## config.mk

```make
export PLATFORM = ihp-sg13g2
export DESIGN_NAME = timer_dev
export DESIGN_NICKNAME = d
export VERILOG_FILES = /design/src/rtl/timer_dev.sv
export SDC_FILE = /design/constraint.sdc
export NUM_CORES = 1
export LEC_CHECK = 0
export ABC_CLOCK_PERIOD_IN_PS = 2000
export BUFFER_PORTS_ARGS = -buffer_cell sg13g2_buf_2
export CORE_MARGIN = 18
export CORE_UTILIZATION = 40
export CTS_CLUSTER_SIZE = 7
export DETAILED_ROUTE_END_ITERATION = 7
export GPL_TIMING_DRIVEN = 0
export PLACE_DENSITY = 0.69
export SLEW_MARGIN = 20
export SYNTH_ARGS = -nofsm -noshare
export SYNTH_HDL_FRONTEND = slang
export SYNTH_SLANG_ARGS = --single-unit
```

## constraint.sdc

```tcl
create_clock -name clk -period 2 [get_ports clk]
set_input_delay 0.3 -clock clk [delete_from_list [all_inputs] [get_ports clk]]
set_output_delay 0.3 -clock clk [all_outputs]
set_load 0.01 [all_outputs]
```

## src/rtl/timer_dev.sv

```systemverilog
// Bus-mapped down-counter with CTRL/PRESET/COUNT registers, one-shot or auto-reload, masked interrupt.
// COUNT loads PRESET two edges after EN is written; irq rises N+2 edges after EN; no backpressure on the bus.
module timer_dev #(
  parameter int CNT_W = 32
) (
  input  logic        clk,
  input  logic        rst,
  input  logic        sel,
  input  logic [1:0]  addr,
  input  logic        we,
  input  logic [31:0] wdata,
  output logic [31:0] rdata,
  output logic        irq
);

  typedef enum logic [1:0] {IDLE, LOAD, CNT, INT} state_t;

  state_t           state;
  logic             en;
  logic [1:0]       mode;
  logic             im;
  logic [CNT_W-1:0] preset;
  logic [CNT_W-1:0] count;
  logic             pend;

  logic wr_ctrl;
  logic wr_preset;
  logic auto_reload;
  logic expire;
  logic en_nxt;
  logic im_nxt;
  logic pend_nxt;

  assign wr_ctrl     = sel & we & (addr == 2'd0);
  assign wr_preset   = sel & we & (addr == 2'd1);
  assign auto_reload = (mode == 2'b01);
  // A zero preset expires on the first counting cycle, same as a preset of one.
  assign expire      = (state == CNT) && en && (count <= CNT_W'(1));

  always_comb begin
    en_nxt = en;
    if (state == INT && !auto_reload) en_nxt = 1'b0;
    if (wr_ctrl) en_nxt = wdata[0];
  end

  always_comb begin
    im_nxt = im;
    if (wr_ctrl) im_nxt = wdata[3];
  end

  // Bus writes to CTRL/PRESET acknowledge the interrupt and take precedence.
  always_comb begin
    pend_nxt = pend;
    if (state == INT && auto_reload) pend_nxt = 1'b0;
    if (expire) pend_nxt = 1'b1;
    if (wr_ctrl || wr_preset) pend_nxt = 1'b0;
  end

  always_ff @(posedge clk or negedge rst) begin
    if (!rst) begin
      state  <= IDLE;
      en     <= 1'b0;
      mode   <= 2'b00;
      im     <= 1'b0;
      preset <= '0;
      count  <= '0;
      pend   <= 1'b0;
      irq    <= 1'b0;
    end else begin
      en   <= en_nxt;
      im   <= im_nxt;
      pend <= pend_nxt;
      irq  <= pend_nxt & im_nxt;
      if (wr_ctrl)   mode   <= wdata[2:1];
      if (wr_preset) preset <= wdata[CNT_W-1:0];
      case (state)
        IDLE: if (en) state <= LOAD;
        LOAD: begin
          count <= preset;
          state <= CNT;
        end
        CNT: begin
          if (!en) begin
            state <= IDLE;
          end else if (count > CNT_W'(1)) begin
            count <= count - CNT_W'(1);
          end else begin
            count <= '0;
            state <= INT;
          end
        end
        INT: state <= auto_reload ? LOAD : IDLE;
        default: state <= IDLE;
      endcase
    end
  end

  always_comb begin
    rdata = '0;
    if (sel) begin
      case (addr)
        2'd0:    rdata = {28'd0, im, mode, en};
        2'd1:    rdata = 32'(preset);
        2'd2:    rdata = 32'(count);
        default: rdata = '0;
      endcase
    end
  end

endmodule

```

==> run summary, run 1 <==
status - finished with violations
failing checks - max-fanout violations
CTS Root Cell - buf_4
PwrDens - 619.7 mW/mm2
DR WL Metal4 - 891 um
GR Util All Layers - 0.08093
Hold Crit Start - wdata[0]
Clk pwr share - 0.191
first-pass GRT wire length - 26120 um
Reg-to-Reg Start - count[5]
Mean Syn Cell Area - 17.11 um2
Yosys top cell by area - dfrbpq_1
RSZ-0062 raised after global routing - false
antenna violations before repair - 0
worst hold path type - input pin to flop
pins over their fanout limit - 1
clock sink count - 72
DP HPWL - 13640 um
flop2flop setup slack - 0.19 ns
CP required - 1.70 ns
clock transition at the registers of the reported paths - 0.03 ns
Highest Signal Layer - Metal5
Startpoint Class - input pin
DRT Metal2 WL - 8617 um
share of cells above drive strength 1 - 0.1860
Skew-Pair Late Insertion Delay - 0.34 ns
Vias per Instance - 6.735
Min Hold Slack - 0.1390 ns
Crit. End Element - output pin
synthesized cell area - 0.007272 mm2
TritonCTS buffer count - 17
drt wl/cell - 30.71 um
Max Fclk - 0.5279 GHz
Pre-antenna DRT Iters - 5
CTS tree - built
synthesized instance count - 425
Metal3 Wirelength - 7651 um
Syn Nets - 463
die area - 0.02918 mm2
final hold violation count - 0
leak pwr - 617.4 nW
Worst VDD drop - 8.649 mV
multi-input logic area - 0.003358 mm2
antenna-violating nets left - 0
FF+latch area - 0.003527 mm2
crit-path max FO - 8
distinct cell type count after synthesis - 31
max-slew violation count - 0
Net Sw Frac - 0.2805
slew margin rel. - 0.8332
GP Congestion - 0.4845
area delta synth->final - 18.71%
H-tree depth - 4
synth warn - 1
Nets - 591
sequential power share - 0.545
n_diodes - 0
Well Taps - 0
Post-Route Utilization - 0.4855
Layout Skew - 0.004019 ns
area share of the largest cell type after synthesis - 0.4852
Setup Viol. Count Final - 0
number of global-route vias before repair - 3750
Ports - 71
Combinational Power Share - 0.264
critical path arrival - 1.59 ns
GR Overflow Total - 0
worst slew pin tran - 0.4182 ns
post-synthesis sequential area ratio - 0.4852
Die Y - 170.8 um
most frequent cells in the layout - dfrbpq_1, buf_2, buf_1
sw power - 0.001501 W
Die Span X - 170.8 um
P_int - 0.003848 W
Fillers - 1046
Min Clock Period, post-route - 1.894 ns
core area - 0.01778 mm2
Initial Util - 0.4090
via count - 3765
number of port buffers - 68
CP Launch Point - addr[0]
CP Class - input pin to output pin
Max Root-Sink Buffers - 2
DRC viols - 0
max_cap viols - 0
initial drt markers - 288
top post-synthesis cells by area - dfrbpq_1, mux2_1, a22oi_1
final WL - 17170 um
commonest non-fill, non-tap cell in the layout - dfrbpq_1
Tcrit/Tclk final - 0.9472
largest net degree at the start of global routing - 17
Synth Register Bits - 72
floorplan row count - 35
[sequential cells by signal (all words and copies together) (netlist names)]
signal	count
count	32
preset	32
mode	2
state	2
en	1
im	1
irq	1
pend	1
[stage by stage]
step	total power (W)	TNS [ns]	worst slack [ns]	area, um2	instances
final	0.005349	0	0.1055	8633	559
after global routing	0.005619	0	0.007039	8633	559
after CTS	0.005338	0	0.05900	8602	555
after detailed placement	0.004304	-0.4668	-0.07524	8158	530
after floorplan	0.003783	0	0.6369	7272	425
after global placement	0.004182	0	0.2871	7889	493
[Yosys cell counts]
cell type / number
nand3_1: 23
nand2b_1: 9
a22oi_1: 51
and4_1: 6
buf_4: 5
nor4_2: 3
nor2_1: 19
buf_8: 3
nor3_1: 12
mux2_1: 39
or2_1: 1
buf_1: 27
and2_2: 1
inv_1: 10
nor3_2: 2
nor2b_1: 38
nand4_1: 5
or4_1: 1
a221oi_1: 4
a21oi_1: 11
xnor2_1: 1
nand2_1: 29
or3_1: 3
and2_1: 3
nor2_2: 2
dfrbpq_1: 72
a21o_1: 1
nand3b_1: 10
and3_1: 2
nor4_1: 4
o21ai_1: 28
[path summary, 6_finish.rpt]
| path | end | cells after the start |
|---|---|---|
| setup reg to reg | count[19] | 11 |
| setup / recovery | rdata[30] | 10 |
| max in group asynchronous | preset[11] | 4 |
| hold reg to reg | count[24] | 2 |
| hold / removal | en | 3 |
| min in group asynchronous | preset[0] | 2 |
[metal layers]
metal	track usage	vias up
Metal1	-	1872
Metal4	0.001724	3
Metal5	0	-
Metal3	0.1275	153
Metal2	0.2031	1737
[layout make-up]
cell class,count,share of cell area
buffer,35,0.03930
clock buffer,17,0.04540
clock inverter,8,0.005044
sequential,72,0.4086
inverter,10,0.006305
multi-input combinational,308,0.3890
timing repair buffer,109,0.1063
[kinds of logic after synthesis]
logic type | Yosys count | share of synthesized area
AOI/OAI and AO/OA | 95 | 0.1345
xor gates and xnor gates | 1 | 0.001997
buffers and inverters | 45 | 0.05416
DFF | 72 | 0.4852
muxes | 39 | 0.09733
and+or+nand+nor | 173 | 0.2269
[power by group through the flow]
stage	registers [W]	clock network, W	logic, W
after detailed placement	0.00293	0	0.00137
after global placement	0.00292	0	0.00127
after CTS	0.00292	0.00104	0.00138
after floorplan	0.00283	0	0.000953
after global routing	0.00297	0.00110	0.00156
final	0.00292	0.00102	0.00141
[critical path, stage by stage]
cell	delay (ns)
buf_1	0.14
inv_1	0.08
nor2_1	0.08
buf_1	0.13
buf_1	0.21
buf_1	0.16
buf_1	0.19
a22oi_1	0.12
nor2b_1	0.08
buf_2	0.10
[repair_timing]
action	4_1_cts	5_1_grt
hold endpoints to repair	0	0
resized for setup	2	1
setup buffers	0	4
hold buffers	0	0
pin swaps	0	2
endpoints found under the setup margin	8	8
Note: power is estimated with default switching activity, not from simulation.
==> run 2, diff against run 1 <==
==> constraint.sdc (replaced) <==
create_clock -name clk -period 2 [get_ports clk]
set_input_delay 0.3 -clock clk [delete_from_list [all_inputs] [get_ports clk]]
set_output_delay 0.3 -clock clk [all_outputs]
set_load 0.05 [all_outputs]
==> run summary, run 2 (synthesis results as in run 1) <==
status - finished with violations (unchanged)
failing checks - max-fanout violations (unchanged)
first-pass GRT wire length - 26120 um (unchanged)
via count - 3737 (was 3765)
Nets - 589 (was 591)
H-tree depth - 4 (unchanged)
Cell Area, Placed - 0.008158 mm2 (unchanged)
Max Root-Sink Buffers - 2 (unchanged)
CP Class - flop to flop (was input pin to output pin)
drt wl/cell - 30.84 um (was 30.71 um)
antenna violations before repair - 0 (unchanged)
core area - 0.01778 mm2 (unchanged)
number of buffers and inverters on the critical path - 5 (was 7)
GP Congestion - 0.4845 (unchanged)
area delta synth->final - 18.54% (was 18.71%)
CP max stage cell - nor4_2 (was buf_1)
CTS tree - built (unchanged)
Layout Skew - 0.004018 ns (was 0.004019 ns)
clock transition at the registers of the reported paths - 0.03 ns (about the same)
Initial Util - 0.4090 (unchanged)
number of global-route vias before repair - 3750 (unchanged)
worst hold path type - input pin to flop (unchanged)
pins over their fanout limit - 1 (unchanged)
worst slew pin tran - 0.4231 ns (was 0.4182 ns)
post-placement cell count - 530 (unchanged)
CTS Root Cell - buf_4 (unchanged)
DP HPWL - 13640 um (unchanged)
CP max stage delay - 0.23 ns (was 0.21 ns)
Die Y - 170.8 um (unchanged)
most frequent cells in the layout - dfrbpq_1, buf_2, buf_1 (unchanged)
Skew-Pair Late Insertion Delay - 0.34 ns (about the same)
number of port buffers - 68 (unchanged)
Max Fclk - 0.5341 GHz (was 0.5279 GHz)
max_cap viols - 0 (unchanged)
Worst VDD drop - 7.894 mV (was 8.649 mV)
Well Taps - 0 (unchanged)
floorplan row count - 35 (unchanged)
Die Span X - 170.8 um (unchanged)
Reg-to-Reg Start - count[5] (unchanged)
leak pwr - 618.4 nW (was 617.4 nW)
Tcrit/Tclk final - 0.9362 (was 0.9472)
Crit. End Element - flop (was output pin)
Vias per Instance - 6.709 (was 6.735)
final WL - 17180 um (was 17170 um)
GR Overflow Total - 0 (unchanged)
top flop regs - count (32), preset (32) (unchanged)
slew margin rel. - 0.8313 (was 0.8332)
max-slew violation count - 0 (unchanged)
crit-path cells - nor4_2, and4_1, buf_1, and4_1, buf_8, buf_2, nor2_2, buf_8, buf_2, nand3b_1, nand3_1 (was buf_1, inv_1, nor2_1, buf_1, buf_1, buf_1, buf_1, a22oi_1, nor2b_1, buf_2)
GR Util All Layers - 0.08093 (unchanged)
TritonCTS buffer count - 17 (unchanged)
CP required - 2.21 ns (was 1.70 ns)
commonest non-fill, non-tap cell in the layout - dfrbpq_1 (unchanged)
final hold violation count - 0 (unchanged)
Final Cell Area - 0.008620 mm2 (was 0.008633 mm2)
largest net degree at the start of global routing - 17 (unchanged)
initial drt markers - 258 (was 288)
DRC viols - 0 (unchanged)
fin cells - 557 (was 559)
Pre-antenna DRT Iters - 5 (unchanged)
critical path arrival - 2.08 ns (was 1.59 ns)
CP delay by family, top - simple AND/OR/NAND/NOR gates (was buffers and inverters)
Hold Crit Start - wdata[0] (unchanged)
CP Launch Point - count[5] (was addr[0])
share of cells above drive strength 1 - 0.1885 (was 0.1860)
Ports - 71 (unchanged)
crit-path max FO - 8 (unchanged)
RSZ-0062 raised after global routing - true (was false)
antenna-violating nets left - 0 (unchanged)
Startpoint Class - flop (was input pin)
Min Hold Slack - 0.1351 ns (was 0.1390 ns)
n_diodes - 0 (unchanged)
PwrDens - 631.2 mW/mm2 (was 619.7 mW/mm2)
clock sink count - 72 (unchanged)
Min Clock Period, post-route - 1.872 ns (was 1.894 ns)
Setup Viol. Count Final - 0 (unchanged)
setup_tns - 0 ns (unchanged)
die area - 0.02918 mm2 (unchanged)
Post-Route Utilization - 0.4848 (was 0.4855)
==> run 2: path summary, 6_finish.rpt <==
kind | to | slack, ns | cells past startpoint
setup / recovery | count[19] | 0.13 | 11
hold / removal | en | 0.14 | 3
setup reg to reg | count[19] | 0.13 | 11
hold reg to reg | count[30] | 0.31 | 2
max in group asynchronous | preset[11] | 1.06 | 4
min in group asynchronous | preset[0] | 0.31 | 2
==> run 2: per-layer routing <==
metal	up-vias	wire, um	GRT usage
Metal2	1712	8604	0.2031
Metal1	1865	-	-
Metal5	-	41	0
Metal3	153	7578	0.1275
Metal4	7	954	0.001724
==> run 2: what timing repair did <==
action / in CTS / in global routing
hold buffers: 0 / 0
setup buffers: 0 / 2
pin swaps: 0 / 1
endpoints found under the setup margin: 8 / 16
gates resized for setup: 2 / 2
==> run 2: cell type report <==
type	instances	area, um2
Fill cell	1047	9161
Sequential cell	72	3527
Multi-Input combinational cell	308	3358
Timing Repair Buffer	107	905.4
Clock buffer	17	391.9
Buffer	35	339.3
Inverter	10	54.43
Clock inverter	8	43.55
==> run 2: metrics by stage <==
stage / power (W) / worst slack [ns]
floorplan: 0.003878 / 0.4002
global placement: 0.004279 / 0.2871
detailed placement: 0.004401 / -0.07524
CTS: 0.005434 / 0.05900
global route: 0.005714 / -0.006108
finish: 0.005441 / 0.1276
==> run 2: worst min-delay path, delay by kind of cell <==
kind	cells	cell delay, ns
AND/OR/NAND/NOR	1	0.03
buffers and inverters	1	0.06
AO/OA/AOI/OAI	1	0.04
==> run 2: report_power, final <==
part	switching [W]	total [W]	internal [W]
Sequential	0.000301	0.00292	0.00262
Combinational	0.000886	0.00150	0.000618
Clock	0.000405	0.00102	0.000615
==> run 3, diff against run 2 <==
--- a/config.mk
+++ b/config.mk
@@ -5,11 +5,11 @@
 export SDC_FILE = /design/constraint.sdc
 export NUM_CORES = 1
 export LEC_CHECK = 0
-export ABC_CLOCK_PERIOD_IN_PS = 2000
+export ABC_CLOCK_PERIOD_IN_PS = 2009
 export BUFFER_PORTS_ARGS = -buffer_cell sg13g2_buf_2
 export CORE_MARGIN = 18
 export CORE_UTILIZATION = 40
-export CTS_CLUSTER_SIZE = 7
+export CTS_BUF_LIST = sg13g2_buf_2 sg13g2_buf_4 sg13g2_buf_8
 export DETAILED_ROUTE_END_ITERATION = 7
 export GPL_TIMING_DRIVEN = 0
 export PLACE_DENSITY = 0.69
==> constraint.sdc (replaced) <==
create_clock -name clk -period 2.01 [get_ports clk]
set_input_delay 0.3015 -clock clk [delete_from_list [all_inputs] [get_ports clk]]
set_output_delay 0.3015 -clock clk [all_outputs]
set_load 0.05 [all_outputs]
==> run summary, run 3 (synthesis results as in run 1) <==
status - finished with violations (unchanged)
failing checks - max-fanout violations (unchanged)
sw power - 0.001587 W (was 0.001591 W)
final hold violation count - 0 (unchanged)
CP Class - input pin to output pin (was flop to flop)
antenna violations before repair - 0 (unchanged)
Vias per Instance - 6.670 (was 6.709)
first-pass GRT wire length - 26120 um (unchanged)
sequential power share - 0.536 (about the same)
RSZ-0062 raised after global routing - false (was true)
Final Cell Area - 0.008620 mm2 (unchanged)
Ports - 71 (unchanged)
max_cap viols - 0 (unchanged)
PwrDens - 628.5 mW/mm2 (was 631.2 mW/mm2)
number of port buffers - 68 (unchanged)
die area - 0.02918 mm2 (unchanged)
Well Taps - 0 (unchanged)
TritonCTS buffer count - 17 (unchanged)
clock transition at the registers of the reported paths - 0.03 ns (about the same)
final WL - 17190 um (was 17180 um)
Worst VDD drop - 7.884 mV (was 7.894 mV)
setup_tns - 0 ns (unchanged)
largest net degree at the start of global routing - 17 (unchanged)
Layout Skew - 0.004017 ns (was 0.004018 ns)
most frequent cells in the layout - dfrbpq_1, buf_2, buf_1 (unchanged)
P_int - 0.003830 W (was 0.003850 W)
WHS Path Cells - 3 (unchanged)
CP required - 1.71 ns (was 2.21 ns)
Tcrit/Tclk final - 0.9322
GR Overflow Total - 0 (unchanged)
commonest non-fill, non-tap cell in the layout - dfrbpq_1 (unchanged)
Max Root-Sink Buffers - 2 (unchanged)
CP Launch Point - addr[0] (was count[5])
critical path arrival - 1.57 ns (was 2.08 ns)
DRC viols - 0 (unchanged)
core area - 0.01778 mm2 (unchanged)
max-slew violation count - 0 (unchanged)
leak pwr - 618.4 nW (unchanged)
antenna-violating nets left - 0 (unchanged)
Clk pwr share - 0.188 (about the same)
floorplan row count - 35 (unchanged)
Cell Area, Placed - 0.008158 mm2 (unchanged)
n_diodes - 0 (unchanged)
crit-path max FO - 8 (unchanged)
Hold Crit Start - wdata[0] (unchanged)
Reg-to-Reg Start - count[5] (unchanged)
H-tree depth - 4 (unchanged)
pins over their fanout limit - 1 (unchanged)
Setup Viol. Count Final - 0 (unchanged)
clock sink count - 72 (unchanged)
area delta synth->final - 18.54% (unchanged)
GP Congestion - 0.4845 (unchanged)
slew margin rel. - 0.8343 (was 0.8313)
Skew-Pair Late Insertion Delay - 0.34 ns (about the same)
Die Y - 170.8 um (unchanged)
Min Clock Period, post-route - 1.874 ns
hold_buf cts - 0 (unchanged)
Pre-antenna DRT Iters - 5 (unchanged)
CTS tree - built (unchanged)
top flop regs - count (32), preset (32) (unchanged)
drt wl/cell - 30.85 um (was 30.84 um)
Crit. End Element - output pin (was flop)
DP HPWL - 13640 um (unchanged)
share of cells above drive strength 1 - 0.1885 (unchanged)
Fillers - 1047 (unchanged)
r2r worst-path depth - 11 (unchanged)
worst slew pin tran - 0.4154 ns (was 0.4231 ns)
Net Sw Frac - 0.2929 (was 0.2924)
Initial Util - 0.4090 (unchanged)
initial drt markers - 285 (was 258)
worst hold path type - input pin to flop (unchanged)
Combinational Power Share - 0.276 (about the same)
GR Util All Layers - 0.08093 (unchanged)
Die Span X - 170.8 um (unchanged)
via count - 3715 (was 3737)
Nets - 589 (unchanged)
Startpoint Class - input pin (was flop)
Max Fclk - 0.5337 GHz
CTS Root Cell - buf_4 (unchanged)
number of global-route vias before repair - 3750 (unchanged)
[run 3: cell counts in the layout (fill, tap and decap cells not counted)]
No cell type changed its count.
[run 3: repair_timing]
item | in CTS | in global routing
cloned | 0 | 0
setup endpoints to repair | 8 | 16
setup buffers | 0 | 2
pin swaps | 0 | 1
resized for setup | 2 | 2
endpoints found under the hold margin | 0 | 0
[run 3: metrics by stage]
stage                     instances  total power, W  hold WS, ns    util  worst slack (ns)
final                           557        0.005418       0.1370  0.4848            0.1363
after global routing            557        0.005685       0.1140  0.4848          0.003892
after detailed placement        530        0.004379       0.3057  0.4588          -0.06524
after floorplan                 425        0.003859       0.2687       -            0.4072
after CTS                       555        0.005407       0.1250  0.4838           0.06900
after global placement          493        0.004258       0.3059  0.4437            0.2956
[run 3: power by group through the flow]
stage / combinational (W) / sequential [W] / clock (W)
2_1_floorplan: 0.00104 / 0.00282 / 0
3_3_place_gp: 0.00136 / 0.00290 / 0
3_5_place_dp: 0.00146 / 0.00292 / 0
4_1_cts: 0.00147 / 0.00290 / 0.00103
5_1_grt: 0.00164 / 0.00295 / 0.00109
6_report: 0.00150 / 0.00290 / 0.00102
[run 3: final timing paths]
kind	end	slack (ns)
worst min register to register	count[30]	0.31
worst min-delay path	en	0.14
worst max-delay path	rdata[30]	0.14
max in group asynchronous	preset[11]	1.07
min in group asynchronous	preset[0]	0.32
worst max register to register	count[18]	0.14
[run 3: final cells by class]
class | instances | area (um2) | area share
plain buffers | 35 | 339.3 | 0.03936
flip-flops and latches | 72 | 3527 | 0.4092
clock inverters | 8 | 43.55 | 0.005052
repair buffers | 107 | 905.4 | 0.1050
multi-input cells | 308 | 3358 | 0.3896
inverters | 10 | 54.43 | 0.006314
clock buffers | 17 | 391.9 | 0.04546
[run 3: worst max-delay path, cell delays in order]
cell and delay [ns]:
buf_1 0.14, inv_1 0.08, nor2_1 0.08, buf_1 0.13
buf_2 0.16, buf_1 0.13, buf_1 0.18, a22oi_1 0.12
nor2b_1 0.08, buf_2 0.16
[run 3: layer usage]
metal | GRT usage | routed length, um | vias up
Metal1 | - | - | 1867
Metal2 | 0.2031 | 8663 | 1704
Metal3 | 0.1275 | 7610 | 141
Metal4 | 0.001724 | 893 | 3
Metal5 | 0 | 18 | -
